<file path="src/rtl/pulse_guard.sv">
// Gate-pulse guard: input glitch filter, on-time limiter with truncation count,
// enforced minimum off-time, and a fail-safe FAULT state driven by link health.
module pulse_guard #(
    parameter int unsigned FILT_CYC    = 2,
    parameter int unsigned MAX_ON_CYC0 = 2000,
    parameter int unsigned MAX_ON_CYC1 = 4000,
    parameter int unsigned MAX_ON_CYC2 = 8000,
    parameter int unsigned MAX_ON_CYC3 = 16000,
    parameter int unsigned MIN_OFF_CYC = 4000,
    parameter int unsigned LINK_OK_CYC = 40000
) (
    input  logic       i_clk,
    input  logic       i_res,
    input  logic       i_pls,
    input  logic       i_link_ok,
    input  logic [1:0] i_max_on_sel,
    output logic       o_pls,
    output logic       o_trunc,
    output logic       o_fault,
    output logic [7:0] o_trunc_cnt
);

    localparam logic [1:0] ST_IDLE     = 2'd0;
    localparam logic [1:0] ST_ON       = 2'd1;
    localparam logic [1:0] ST_OFF_HOLD = 2'd2;
    localparam logic [1:0] ST_FAULT    = 2'd3;

    localparam logic [3:0]  FILT_LAST = 4'(FILT_CYC - 1);
    localparam logic [15:0] LIM0      = 16'(MAX_ON_CYC0);
    localparam logic [15:0] LIM1      = 16'(MAX_ON_CYC1);
    localparam logic [15:0] LIM2      = 16'(MAX_ON_CYC2);
    localparam logic [15:0] LIM3      = 16'(MAX_ON_CYC3);
    localparam logic [15:0] OFF_MIN   = 16'(MIN_OFF_CYC);
    localparam logic [15:0] LINK_LAST = 16'(LINK_OK_CYC - 1);

    logic        flt_q, flt_d;
    logic [3:0]  flt_cnt_q, flt_cnt_d;
    logic [1:0]  state_q, state_d;
    logic [15:0] on_cnt_q, on_cnt_d;
    logic [15:0] off_cnt_q, off_cnt_d;
    logic [15:0] link_cnt_q, link_cnt_d;
    logic [15:0] lim_q, lim_d;
    logic        trunc_q, trunc_d;
    logic [7:0]  trunc_cnt_q, trunc_cnt_d;
    logic [15:0] sel_lim;

    // Filter counts consecutive samples that disagree with the current level.
    // NOTE: every signal assigned in always_comb gets a default first, so no path leaves it unassigned and no latch is inferred.
    always_comb begin
        flt_d     = flt_q;
        flt_cnt_d = '0;
        if (i_pls != flt_q) begin
            if (flt_cnt_q == FILT_LAST) begin
                flt_d = i_pls;
            end else begin
                flt_cnt_d = flt_cnt_q + 4'd1;
            end
        end
    end

    always_comb begin
        sel_lim = LIM0;
        case (i_max_on_sel)
            2'b00:   sel_lim = LIM0;
            2'b01:   sel_lim = LIM1;
            2'b10:   sel_lim = LIM2;
            default: sel_lim = LIM3;
        endcase
    end

    always_comb begin
        state_d     = state_q;
        on_cnt_d    = on_cnt_q;
        off_cnt_d   = off_cnt_q;
        link_cnt_d  = link_cnt_q;
        lim_d       = lim_q;
        trunc_d     = 1'b0;
        trunc_cnt_d = trunc_cnt_q;

        // Link loss overrides everything, including a truncation due this cycle.
        if (!i_link_ok) begin
            state_d    = ST_FAULT;
            link_cnt_d = '0;
        end else begin
            case (state_q)
                ST_IDLE: begin
                    if (flt_q) begin
                        state_d  = ST_ON;
                        on_cnt_d = 16'd1;
                        lim_d    = sel_lim;
                    end
                end
                ST_ON: begin
                    if (!flt_q) begin
                        state_d   = ST_OFF_HOLD;
                        off_cnt_d = 16'd1;
                    end else if (on_cnt_q == lim_q) begin
                        state_d   = ST_OFF_HOLD;
                        off_cnt_d = 16'd1;
                        trunc_d   = 1'b1;
                        if (trunc_cnt_q != 8'hFF) begin
                            trunc_cnt_d = trunc_cnt_q + 8'd1;
                        end
                    end else begin
                        on_cnt_d = on_cnt_q + 16'd1;
                    end
                end
                ST_OFF_HOLD: begin
                    if (off_cnt_q >= OFF_MIN) begin
                        if (!flt_q) begin
                            state_d = ST_IDLE;
                        end
                    end else begin
                        off_cnt_d = off_cnt_q + 16'd1;
                    end
                end
                default: begin
                    // Current good sample counts toward the required run.
                    if (link_cnt_q >= LINK_LAST) begin
                        if (!flt_q) begin
                            state_d = ST_IDLE;
                        end
                    end else begin
                        link_cnt_d = link_cnt_q + 16'd1;
                    end
                end
            endcase
        end
    end

    // NOTE: sequential state uses non-blocking assignments so every register samples pre-edge values.
    always_ff @(posedge i_clk) begin
        if (i_res) begin
            flt_q       <= 1'b0;
            flt_cnt_q   <= '0;
            state_q     <= ST_FAULT;
            on_cnt_q    <= '0;
            off_cnt_q   <= '0;
            link_cnt_q  <= '0;
            lim_q       <= '0;
            trunc_q     <= 1'b0;
            trunc_cnt_q <= '0;
        end else begin
            flt_q       <= flt_d;
            flt_cnt_q   <= flt_cnt_d;
            state_q     <= state_d;
            on_cnt_q    <= on_cnt_d;
            off_cnt_q   <= off_cnt_d;
            link_cnt_q  <= link_cnt_d;
            lim_q       <= lim_d;
            trunc_q     <= trunc_d;
            trunc_cnt_q <= trunc_cnt_d;
        end
    end

    assign o_pls       = (state_q == ST_ON);
    assign o_fault     = (state_q == ST_FAULT);
    assign o_trunc     = trunc_q;
    assign o_trunc_cnt = trunc_cnt_q;

endmodule
</file>
<file path="config.mk">
export PLATFORM = asap7
export DESIGN_NAME = pulse_guard
export DESIGN_NICKNAME = d
export VERILOG_FILES = /design/src/rtl/pulse_guard.sv
export SDC_FILE = /design/constraint.sdc
export NUM_CORES = 1
export LEC_CHECK = 0
export BUFFER_PORTS_ARGS = -buffer_cell BUFx2_ASAP7_75t_R
export CAP_MARGIN = 30
export CORE_ASPECT_RATIO = 1.5
export CORE_UTILIZATION = 55
export CORNER = WC
export DETAILED_ROUTE_END_ITERATION = 8
export HOLD_SLACK_MARGIN = 3.0
export PLACE_DENSITY = 0.74
export SLEW_MARGIN = 40
export SYNTH_ARGS = -nofsm -noshare
export SYNTH_HDL_FRONTEND = slang
export SYNTH_SLANG_ARGS = --single-unit
export TNS_END_PERCENT = 20
</file>
<file path="constraint.sdc">
# times in ps, capacitances in fF
create_clock -name i_clk -period 650 [get_ports i_clk]
set_input_delay 130 -clock i_clk [delete_from_list [all_inputs] [get_ports i_clk]]
set_output_delay 130 -clock i_clk [all_outputs]
set_load 1 [all_outputs]
</file>
* Word-level counts from Yosys, hierarchy flattened
Cells that the tools add are included.
** Storage, ports and cells
- Memory bits (writable) :: 0
- Flip-flop bits (word level) :: 80
- Input port bits :: 6
- Bits in latches :: 0
- Output and inout port bits :: 11
- Bits in read-only memories :: 0
- Word-level logic and storage cells :: 70
- Memories kept :: 0
** Cells by class
- Divide/modulo/power cells :: 0
- Multipliers :: 0
- $add $sub $neg :: 5
- Eq/ne operators :: 15
- Order comparisons :: 2
- Reduce and logical (&&, ||, !) cells :: 16
- Shift-type cells :: 0
- Mux-type cells :: 17
- Bitwise gates (word level) :: 6
** Operators with widths (number)
- $mux W16 :: 6
- $pmux W16 S2 :: 2
- $add A16 B1 Y16 const B :: 3
- $pmux W14 S3 :: 1
- $eq A16 B16 Y1 :: 1
- $ge A16 B12 Y1 const B :: 1
- $ge A16 B16 Y1 const B :: 1
- $mux W2 :: 6
- $reduce_and A5 Y1 :: 2
- $add A8 B1 Y8 const B :: 1
- $ne A2 B2 Y1 const B :: 4
- $ne A8 B8 Y1 const B :: 1
- $reduce_and A4 Y1 :: 2
- $eq A2 B2 Y1 const B :: 3
- $not A1 Y1 :: 6
- $pmux W2 S3 :: 1
- $reduce_or A3 Y1 :: 2
- $add A4 B1 Y4 const B :: 1
- $eq A2 B1 Y1 const B :: 2
- $eq A4 B1 Y1 const B :: 1
- $logic_not A2 Y1 :: 2
- $reduce_and A2 Y1 :: 2
- $reduce_bool A2 Y1 :: 2
- $reduce_bool A4 Y1 :: 1
- other kinds (7) :: 7

* Longest topological paths before layout
Gate-level depths: netlist (run 1).
- Word-level depth :: 4
- Gate-level depth with buffers :: 10

* Worst setup path after synthesis (run 1)
Ideal clock, no wire load.
- Path kind :: reg-to-reg
- Start point :: register on_cnt_q[0]
- End point :: register on_cnt_q[15]
- Period minus slack after synthesis :: 514.9 ps
- Path slack :: 135.1 ps
- Cell stages (with the launch flop) :: 7
- Required time :: 620.8 ps
- Buffers on the path :: 0
- Data arrival time :: 485.7 ps
- Path through :: DFFHQNx1 -> OR3x1 -> OR4x1 -> OR5x1 -> OR5x1 -> OAI21x1 -> AND3x2
** Between the ends
- Longest elaborated chain between the ends :: 4
- Elaborated cells on any way between the ends :: 7
** RTL lines
- start: declaration :: RTL line 39 : logic [15:0] on_cnt_q, on_cnt_d;
- start signal: assignment :: RTL line 147 : on_cnt_q <= on_cnt_d;
- $add A16 B1 Y16 :: RTL line 105 : on_cnt_d = on_cnt_q + 16'd1;
- $mux W16 :: RTL line 97 : end else if (on_cnt_q == lim_q) begin
- $mux W16 :: RTL line 94 : if (!flt_q) begin
- $pmux W16 S2 :: RTL line 85 : case (state_q)
Parallel ways exist; a longest one is shown, timed or not. The select of a mux whose other input is x is not followed.
A chain may end at the register's enable or synchronous reset.

* Worst setup path after layout (run 1)
Same ends and word-level chain as after synthesis.

==> flow_summary.ini, run 1 <==
[floorplanning]
dieArea_um2 = 142
io_pins = 17
die_h_um = 14.1
num_rows = 44
core-area_um2 = 94.9
dieWidth_um = 10.1
start_util_pct = 56.5

[cells_and_area]
fin_nets = 418
diodes = 0
fin_cells = 505
area_growth_pct = 8.57
drive_gt1_share_pct = 28.8

[logic_synthesis]
synth-seq-cells = 73
syn-cell-area_um2 = 53.6
seq_area_frac_synth_pct = 39.7
yosysWarnings = 1
syn_area_per_cell_um2 = 0.132
syn_nets = 411
netlist_instances = 405
synth.distinct_cells = 31

[detailed_routing]
route.vias.total = 3365
dr.pass1.iters = 4
route.detailed.drc = 0
postRouteAntennaNets = 0
wl_um = 833
first_iter_violations = 90
vias_per_cell = 6.66
drt-wirelength-per-cell_um = 1.65

[pwr]
design_power_total_mw = 0.203
seqPwrFrac_pct = 52.2
ir_drop_uv = 1120
internal_power_mw = 0.162
p_sw_share_pct = 20.1
pwr-share-clk_pct = 44.7
power.leakage_nw = 768
pwr-share-comb_pct = 3.2
power.density_mw_per_mm2 = 3500
switchingPower_mw = 0.0409

[clock_network]
cts_made_buffers = 9
insertion_delay_ps = 92
clock_path_buffers = 2
root_buffer = BUFx4
cts_tree = done
cts_setup_buffers = 0
clkSlewWorstSetupHoldPaths_ps = 36
hold_buffers = 0
cts_resized = 0
cts.htree.levels = 3
cts.sinks = 73

[timing]
timing.fmax_mhz = 1870
fin_setup_tns_ps = 0
slew_violations = 0
skew_ps = 5.85
setup_viol = 0
fin_crit_sh_pct = 82.3
relSlewSlack_pct = 53.9
rsz0062_at_grt = false
timing.hold.ws_ps = 77.5
hold_violations = 0
tightest_slew_ps = 148
period_minus_slack_ps = 535

[hold_path]
hold_path.class = flip-flop to flip-flop

[grt]
grt_pass1_vias = 3249
track_usage_pct = 7.69
grt_remaining_overflow = 0
grt_max_degree = 18
grt_pass1_wl_um = 1400

[setup_path]
critPathKind = flip-flop to flip-flop
cp-end-kind = flip-flop
cp.arrival_ps = 612
cp_max_fo = 6
crit_required_ps = 726
cp-start-kind = flip-flop

[status]
status = finished clean

[placed_design]
hpwl_um = 618
dp_cells = 489
port_buffers = 16
gp_congestion = 0.560

[flow_run]
maxCapViolCount = 0
## Yosys cell counts (all sizes together)
cell | number | area [um2]
AND2 | 21 | 1.84
AND3 | 38 | 3.34
AND4 | 12 | 1.28
AND5 | 1 | 0.117
AO21 | 12 | 1.05
AO31 | 1 | 0.233
AO32 | 2 | 0.233
AOI21 | 15 | 1.75
AOI211 | 5 | 0.875
BUF | 22 | 1.65
DFFHQN | 73 | 21.3
INV | 37 | 1.62
NAND2 | 26 | 2.27
NAND3 | 3 | 0.481
NOR2 | 9 | 0.787
NOR3 | 3 | 0.481
OA21 | 10 | 1.02
OA211 | 9 | 1.05
OAI21 | 21 | 2.45
OR2 | 10 | 0.933
OR3 | 28 | 2.45
OR4 | 14 | 1.47
OR5 | 9 | 1.09
XNOR2 | 17 | 2.73
XOR2 | 7 | 1.12
## per-layer routing
metal | GRT usage, % | vias to the layer above | wire length, um
M1 | - | 1421 | -
M2 | 14.8 | 1791 | 304
M3 | 16.9 | 127 | 454
M4 | 2.39 | 26 | 46
M5 | 3.03 | 0 | 28
M6 | 0 | 0 | 0
M7 | 0 | - | 0
## power groups by stage
stage,Combinational [mW],Sequential [mW],Clock [mW]
after CTS,0.00644,0.106,0.0916
after detailed placement,0.00643,0.110,0
after global placement,0.00635,0.110,0
final,0.00642,0.106,0.0909
after floorplan,0.00558,0.110,0
after global routing,0.00675,0.106,0.0950
## final timing paths
kind | cells past startpoint | end | slack, ps | start
setup / recovery | 6 | on_cnt_q[15]$_SDFFE_PP0P_ | 115 | on_cnt_q[0]$_SDFFE_PP0P_
hold / removal | 1 | off_cnt_q[11]$_SDFFE_PP0P_ | 77 | off_cnt_q[11]$_SDFFE_PP0P_
setup reg to reg | 6 | on_cnt_q[15]$_SDFFE_PP0P_ | 115 | on_cnt_q[0]$_SDFFE_PP0P_
hold reg to reg | 1 | off_cnt_q[11]$_SDFFE_PP0P_ | 77 | off_cnt_q[11]$_SDFFE_PP0P_
## critical path, cell delays in order (launching register included)
cell and delay (ps):
DFFHQNx1 111, OR3x1 64, OR4x1 78, OR5x1 99
OR5x1 97, OAI21x1 25, AND3x2 45
## layout make-up
type	instances	area, um2
Clock buffer	15	2.29
Clock inverter	1	0.0729
Fill cell	506	36.7
Inverter	37	1.62
Multi-Input combinational cell	273	29.1
Sequential cell	73	21.3
Tap cell	88	2.57
Timing Repair Buffer	18	1.31
## registers in the layout, indices dropped and copies added (netlist names)
name         count
on_cnt_q        16
lim_q            9
off_cnt_q       16
flt_cnt_q        4
state_q          2
o_trunc          1
link_cnt_q      16
flt_q            1
o_trunc_cnt      8
## cell families (layout without fill, tap and decap cells)
kind of cell | Yosys count | in the layout | share of synthesized area (%)
xor gates and xnor gates | 24 | 24 | 7.18
DFF | 73 | 73 | 39.7
and+or+nand+nor | 174 | 174 | 30.9
AOI/OAI and AO/OA | 75 | 75 | 16.2
buffers and inverters | 59 | 71 | 6.09
## layout by cell type (no fill, tap or decap), types with 15 or more instances in the layout
cell      Yosys  final
DFFHQNx1     73     73
NAND2x1      26     26
OR3x1        28     28
AND2x2       21     21
AND3x1       37     37
AOI21x1      15     15
XNOR2x2      17     17
BUFx2        19     18
INVx1        37     37
OAI21x1      21     21
## stage by stage
| step | utilization [%] | area [um2] | setup slack [ps] |
|---|---|---|---|
| 5_1_grt | 61.3 | 58.2 | 97.3 |
| 6_report | 61.3 | 58.2 | 115 |
| 3_3_place_gp | 58.8 | 55.8 | 123 |
| 4_1_cts | 61.3 | 58.2 | 117 |
| 2_1_floorplan | - | 53.6 | 135 |
| 3_5_place_dp | 58.8 | 55.8 | 115 |
No activity file was read; power rests on OpenSTA's default activity.
==> run 2, diff against run 1 <==
--- a/config.mk
+++ b/config.mk
@@ -12,7 +12,7 @@
 export CORNER = WC
 export DETAILED_ROUTE_END_ITERATION = 8
 export HOLD_SLACK_MARGIN = 3.0
-export PLACE_DENSITY = 0.74
+export PLACE_DENSITY = 0.77
 export SLEW_MARGIN = 40
 export SYNTH_ARGS = -nofsm -noshare
 export SYNTH_HDL_FRONTEND = slang
==> constraint.sdc (replaced) <==
# times in ps, capacitances in fF
create_clock -name i_clk -period 470 [get_ports i_clk]
set_input_delay 94 -clock i_clk [delete_from_list [all_inputs] [get_ports i_clk]]
set_output_delay 94 -clock i_clk [all_outputs]
set_load 1 [all_outputs]
==> run 2 against run 1 <==
Worst setup slack worse by 110 ps. Sequential share of layout area down 1.9 points. Clock-buffer cell count unchanged. First-iteration DRC count down 31%. Sequential power up 38%. Highest routed layer unchanged. Final cell count up 9.9%. Largest power group unchanged. Register-to-register slack worse by 110 ps. Hold slack worse by 24 ps.
==> flow_summary.ini, run 2 (synthesized netlist as in run 1, its figures left out) <==
[clock_network]
insertion_delay_ps = 92
cts_made_buffers = 9
cts.sinks = 73
cts_setup_buffers = 0
hold_buffers = 0
clock_path_buffers = 2
cts_tree = done
cts.htree.levels = 3
cts_resized = 0
root_buffer = BUFx4
clkSlewWorstSetupHoldPaths_ps = 34

[setup_path]
crit_slowest_cell = OR5x2
slowest_delay_ps = 103
critPathBufInv = 0
worstSetupStartpoint = on_cnt_q[15]$_SDFFE_PP0P_
rrSetupSlack_ps = 8
cp-endpoint = on_cnt_q[8]$_SDFFE_PP0P_
worstReg2RegEnd = on_cnt_q[8]$_SDFFE_PP0P_
r2r-start = on_cnt_q[15]$_SDFFE_PP0P_
critical-path-top-delay-family = simple AND/OR/NAND/NOR gates
crit_required_ps = 542
path_common_cell = AND2x2
cp.arrival_ps = 534
cp_num_cells = 6
crit_chain = AND2x2, OA211x2, AND4x1, OR5x2, XOR2x2, AND2x2
cp-end-kind = flip-flop
rr_worst_depth = 6
cp-start-kind = flip-flop
critPathKind = flip-flop to flip-flop
cp_max_fo = 9

[hold_path]
hold_path.class = input pin to flip-flop

[cells_and_area]
area_growth_pct = 14.4
diodes = 0
final_area_um2 = 61.3
final_common_cell = DFFHQNx1
final_core_util_pct = 64.6
largestRegisters = link_cnt_q (16), off_cnt_q (16), on_cnt_q (16)
final_cell_mix = DFFHQNx1, BUFx2, INVx1, AND3x1, OR3x1
fin_cells = 555
fin_nets = 468
drive_gt1_share_pct = 36.4

[floorplanning]
num_rows = 44
io_pins = 17
start_util_pct = 56.5
die_h_um = 14.1
dieArea_um2 = 142
dieWidth_um = 10.1
core-area_um2 = 94.9

[timing]
timing.fmax_mhz = 2160
tightest_slew_ps = 148
fin_setup_tns_ps = 0
worst_slack_ps = 7.79
rsz0062_at_grt = true
hold_violations = 0
slew_violations = 0
setup_viol = 0
fin_crit_sh_pct = 98.3
timing.hold.ws_ps = 53.6
relSlewSlack_pct = 53.8
period_minus_slack_ps = 462
skew_ps = 6.45

[placed_design]
hpwl_um = 690
port_buffers = 16
dp_cells = 533
place_area_um2 = 59.0
gp_congestion = 0.603
preCtsSetupSlack_ps = 7.16

[grt]
track_usage_pct = 8.29
grt_remaining_overflow = 0
grt_pass1_vias = 3580
grt_pass1_wl_um = 1520
grt_max_degree = 18

[pwr]
power.density_mw_per_mm2 = 4130
ir_drop_uv = 1530
design_power_total_mw = 0.254
power.leakage_nw = 841

[flow_run]
maxCapViolCount = 0

[detailed_routing]
postRouteAntennaNets = 0
vias_per_cell = 6.62
route.vias.total = 3672
first_iter_violations = 62
route.detailed.drc = 0
drt-wirelength-per-cell_um = 1.64
wl_um = 910
dr.pass1.iters = 4

[status]
status = finished clean
-- run 2: changes by cell type in the layout (fill, tap and decap cells not counted) --
cell / before / now
BUFx10: 4 / 2
BUFx2: 18 / 69
BUFx24: 1 / 0
BUFx3: 0 / 1
BUFx6f: 0 / 1
-- run 2: cell type report --
type	count	area [um2]
fill	506	33.6
multi-input combinational	273	29.1
sequential	73	21.3
timing repair buffer	68	5.04
tap	88	2.57
clock buffer	15	1.66
inverter	37	1.62
clock inverter	1	0.0729
-- run 2: power breakdown --
group	internal, mW	total (mW)	switching [mW]
Combinational	0.00376	0.00968	0.00529
Sequential	0.145	0.146	0.000949
Clock	0.0493	0.0974	0.0480
Total	0.198	0.254	0.0543
-- run 2: per-layer routing --
layer / wire (um) / vias to the layer above / global-route usage, %
M7: 0 / - / 0
M6: 0 / 0 / 0
M5: 29 / 0 / 3.03
M4: 55 / 29 / 2.50
M3: 510 / 134 / 18.8
M2: 314 / 1988 / 15.6
M1: - / 1521 / -
-- run 2: worst register-to-register path: cells and delay by family (launching register included) --
| kind | cells | stage delay, ps |
|---|---|---|
| compound gates | 1 | 60 |
| simple gates | 4 | 231 |
| xor+xnor | 1 | 56 |
| flops | 1 | 96 |
-- run 2: worst min-delay path by stage --
stage	startpoint	to	slack [ps]	cells past startpoint
after detailed placement	off_cnt_q[13]$_SDFFE_PP0P_	off_cnt_q[13]$_SDFFE_PP0P_	79	1
after floorplan	off_cnt_q[11]$_SDFFE_PP0P_	off_cnt_q[11]$_SDFFE_PP0P_	74	1
after global placement	off_cnt_q[11]$_SDFFE_PP0P_	off_cnt_q[11]$_SDFFE_PP0P_	76	1
after global routing	i_pls	flt_q$_SDFFE_PP0P_	48	2
final	i_pls	flt_q$_SDFFE_PP0P_	54	2
after CTS	i_pls	flt_q$_SDFFE_PP0P_	51	2
==> run 3, diff against run 2 <==
--- a/config.mk
+++ b/config.mk
@@ -12,7 +12,8 @@
 export CORNER = WC
 export DETAILED_ROUTE_END_ITERATION = 8
 export HOLD_SLACK_MARGIN = 3.0
-export PLACE_DENSITY = 0.77
+export PLACE_DENSITY_LB_ADDON = 0.08
+export REMOVE_ABC_BUFFERS = 1
 export SLEW_MARGIN = 40
 export SYNTH_ARGS = -nofsm -noshare
 export SYNTH_HDL_FRONTEND = slang
==> run 3 against run 2 <==
Final area increased by 0.26%. Hold slack got worse by 0.58 ps. Clock power increased by 31%. Power increased by 12%. Clock skew decreased by 0.063 ps. Critical path depth increased by 1. Non-clock buffer count decreased by 9. Worst setup slack improved by 2.5 ps. Critical endpoint unchanged. Largest cell class unchanged.
==> flow_summary.ini, run 3 (synthesized netlist as in run 1, its figures left out) <==
[floorplanning]
io_pins = 17
num_rows = 44
dieWidth_um = 10.1
die_h_um = 14.1
start_util_pct = 56.5
dieArea_um2 = 142
core-area_um2 = 94.9

[clock_network]
root_buffer = BUFx4
cts_made_buffers = 9
insertion_delay_ps = 92
hold_buffers = 0
cts.htree.levels = 3
cts.sinks = 73
clkSlewWorstSetupHoldPaths_ps = 37
clock_path_buffers = 2
cts_tree = done

[detailed_routing]
route.vias.total = 3664
wl_um = 889
vias_per_cell = 6.71
drt-wirelength-per-cell_um = 1.63
first_iter_violations = 65
dr.pass1.iters = 3
route.detailed.drc = 0
postRouteAntennaNets = 0

[setup_path]
critPathBufInv = 1
path_common_cell = AND4x2
cp_max_fo = 6
critical-path-top-delay-family = simple AND/OR/NAND/NOR gates
critPathKind = flip-flop to flip-flop
rrSetupSlack_ps = 10
crit_slowest_cell = OR5x2
rr_worst_depth = 7
worstReg2RegEnd = on_cnt_q[8]$_SDFFE_PP0P_
crit_chain = BUFx3, AND4x2, OA211x2, AND4x2, OR5x2, XOR2x2, AND2x2
r2r-start = on_cnt_q[2]$_SDFFE_PP0P_
slowest_delay_ps = 99
cp-start-kind = flip-flop
crit_required_ps = 543
cp-end-kind = flip-flop
cp.arrival_ps = 533

[timing]
timing.fmax_mhz = 2180
skew_ps = 6.39
fin_crit_sh_pct = 97.8
period_minus_slack_ps = 460
hold_violations = 0
tightest_slew_ps = 149
relSlewSlack_pct = 53.6
rsz0062_at_grt = false
slew_violations = 0
worst_slack_ps = 10.3
setup_viol = 0

[cells_and_area]
fin_nets = 459
final_common_cell = DFFHQNx1
diodes = 0
largestRegisters = link_cnt_q (16), off_cnt_q (16), on_cnt_q (16)
drive_gt1_share_pct = 35.4
final_cell_mix = DFFHQNx1, BUFx2, INVx1, AND3x1, OR3x1
area_growth_pct = 14.7

[hold_path]
whs_path_depth = 2
hold_path.startpoint = i_pls
hold_path.class = input pin to flip-flop
hold_end = flt_q$_SDFFE_PP0P_

[placed_design]
port_buffers = 16
preCtsSetupSlack_ps = -13.9
gp_congestion = 0.559
hpwl_um = 669

[grt]
grt_pass1_wl_um = 1470
track_usage_pct = 8.08
grt_pass1_vias = 3518
grt_remaining_overflow = 0
grt_max_degree = 18

[status]
status = finished clean

[pwr]
power.leakage_nw = 848
power.density_mw_per_mm2 = 4620
ir_drop_uv = 1940
design_power_total_mw = 0.284

[flow_run]
maxCapViolCount = 0
run 3: changes by cell type in the layout (fill, tap and decap cells not counted):
cell    previous run  this run
AND4x1             8         7
AND4x2             4         5
BUFx10             2         1
BUFx2             69        53
BUFx24             0         2
BUFx3              1         4
BUFx4f             1         3
BUFx6f             1         2
run 3: report_power, final:
part,switching [mW],total (mW),internal (mW)
sequential,0.00103,0.146,0.145
clock,0.0511,0.128,0.0769
combinational,0.00507,0.00930,0.00361
run 3: layout make-up:
cell class	instances	area [um2]
multi-input combinational	273	29.1
clock inverter	1	0.0729
timing repair buffer	59	4.51
sequential	73	21.3
clock buffer	15	2.35
tap	88	2.57
fill	535	33.5
inverter	37	1.62
run 3: worst register-to-register path, stage by stage (launching register included):
cell	delay, ps
DFFHQNx1	86
BUFx3	36
AND4x2	29
OA211x2	63
AND4x2	43
OR5x2	99
XOR2x2	57
AND2x2	28
run 3: per-layer routing:
metal	wire length [um]	up-vias	GRT usage [%]	part of all wire [%]
M7	0	-	0	0
M6	0	0	0	0
M5	34	0	3.77	3.8
M4	36	28	1.54	4.0
M3	493	103	18.1	55
M2	324	2030	15.6	36
M1	-	1503	-	-
run 3: timing repair:
action,in CTS,in global routing
pin swaps,3,4
resized for setup,0,1
setup buffers,2,0
endpoints found under the setup margin,5,9
hold endpoints to repair,0,0
run 3: how the worst max path moves through the flow:
stage | startpoint | endpoint | slack, ps | cells past startpoint
after floorplan | on_cnt_q[0]$_SDFFE_PP0P_ | on_cnt_q[15]$_SDFFE_PP0P_ | -45 | 6
after global placement | on_cnt_q[2]$_SDFFE_PP0P_ | on_cnt_q[12]$_SDFFE_PP0P_ | -7 | 6
after detailed placement | on_cnt_q[2]$_SDFFE_PP0P_ | on_cnt_q[12]$_SDFFE_PP0P_ | -14 | 6
after CTS | on_cnt_q[2]$_SDFFE_PP0P_ | on_cnt_q[8]$_SDFFE_PP0P_ | 0.5 | 7
after global routing | on_cnt_q[2]$_SDFFE_PP0P_ | on_cnt_q[8]$_SDFFE_PP0P_ | 2 | 7
final | on_cnt_q[2]$_SDFFE_PP0P_ | on_cnt_q[8]$_SDFFE_PP0P_ | 10 | 7
run 3: metrics by stage:
| step | setup TNS [ps] | util (%) | std cells | cell area (um2) | hold slack [ps] |
|---|---|---|---|---|---|
| after detailed placement | -21.6 | 62.0 | 528 | 58.9 | 78.5 |
| after global routing | 0 | 64.7 | 546 | 61.5 | 48.4 |
| after floorplan | -123 | - | 383 | 52.0 | 74.4 |
| after CTS | 0 | 64.7 | 546 | 61.5 | 52.0 |
| final | 0 | 64.7 | 546 | 61.5 | 53.1 |
| after global placement | -6.69 | 62.0 | 528 | 58.9 | 77.8 |
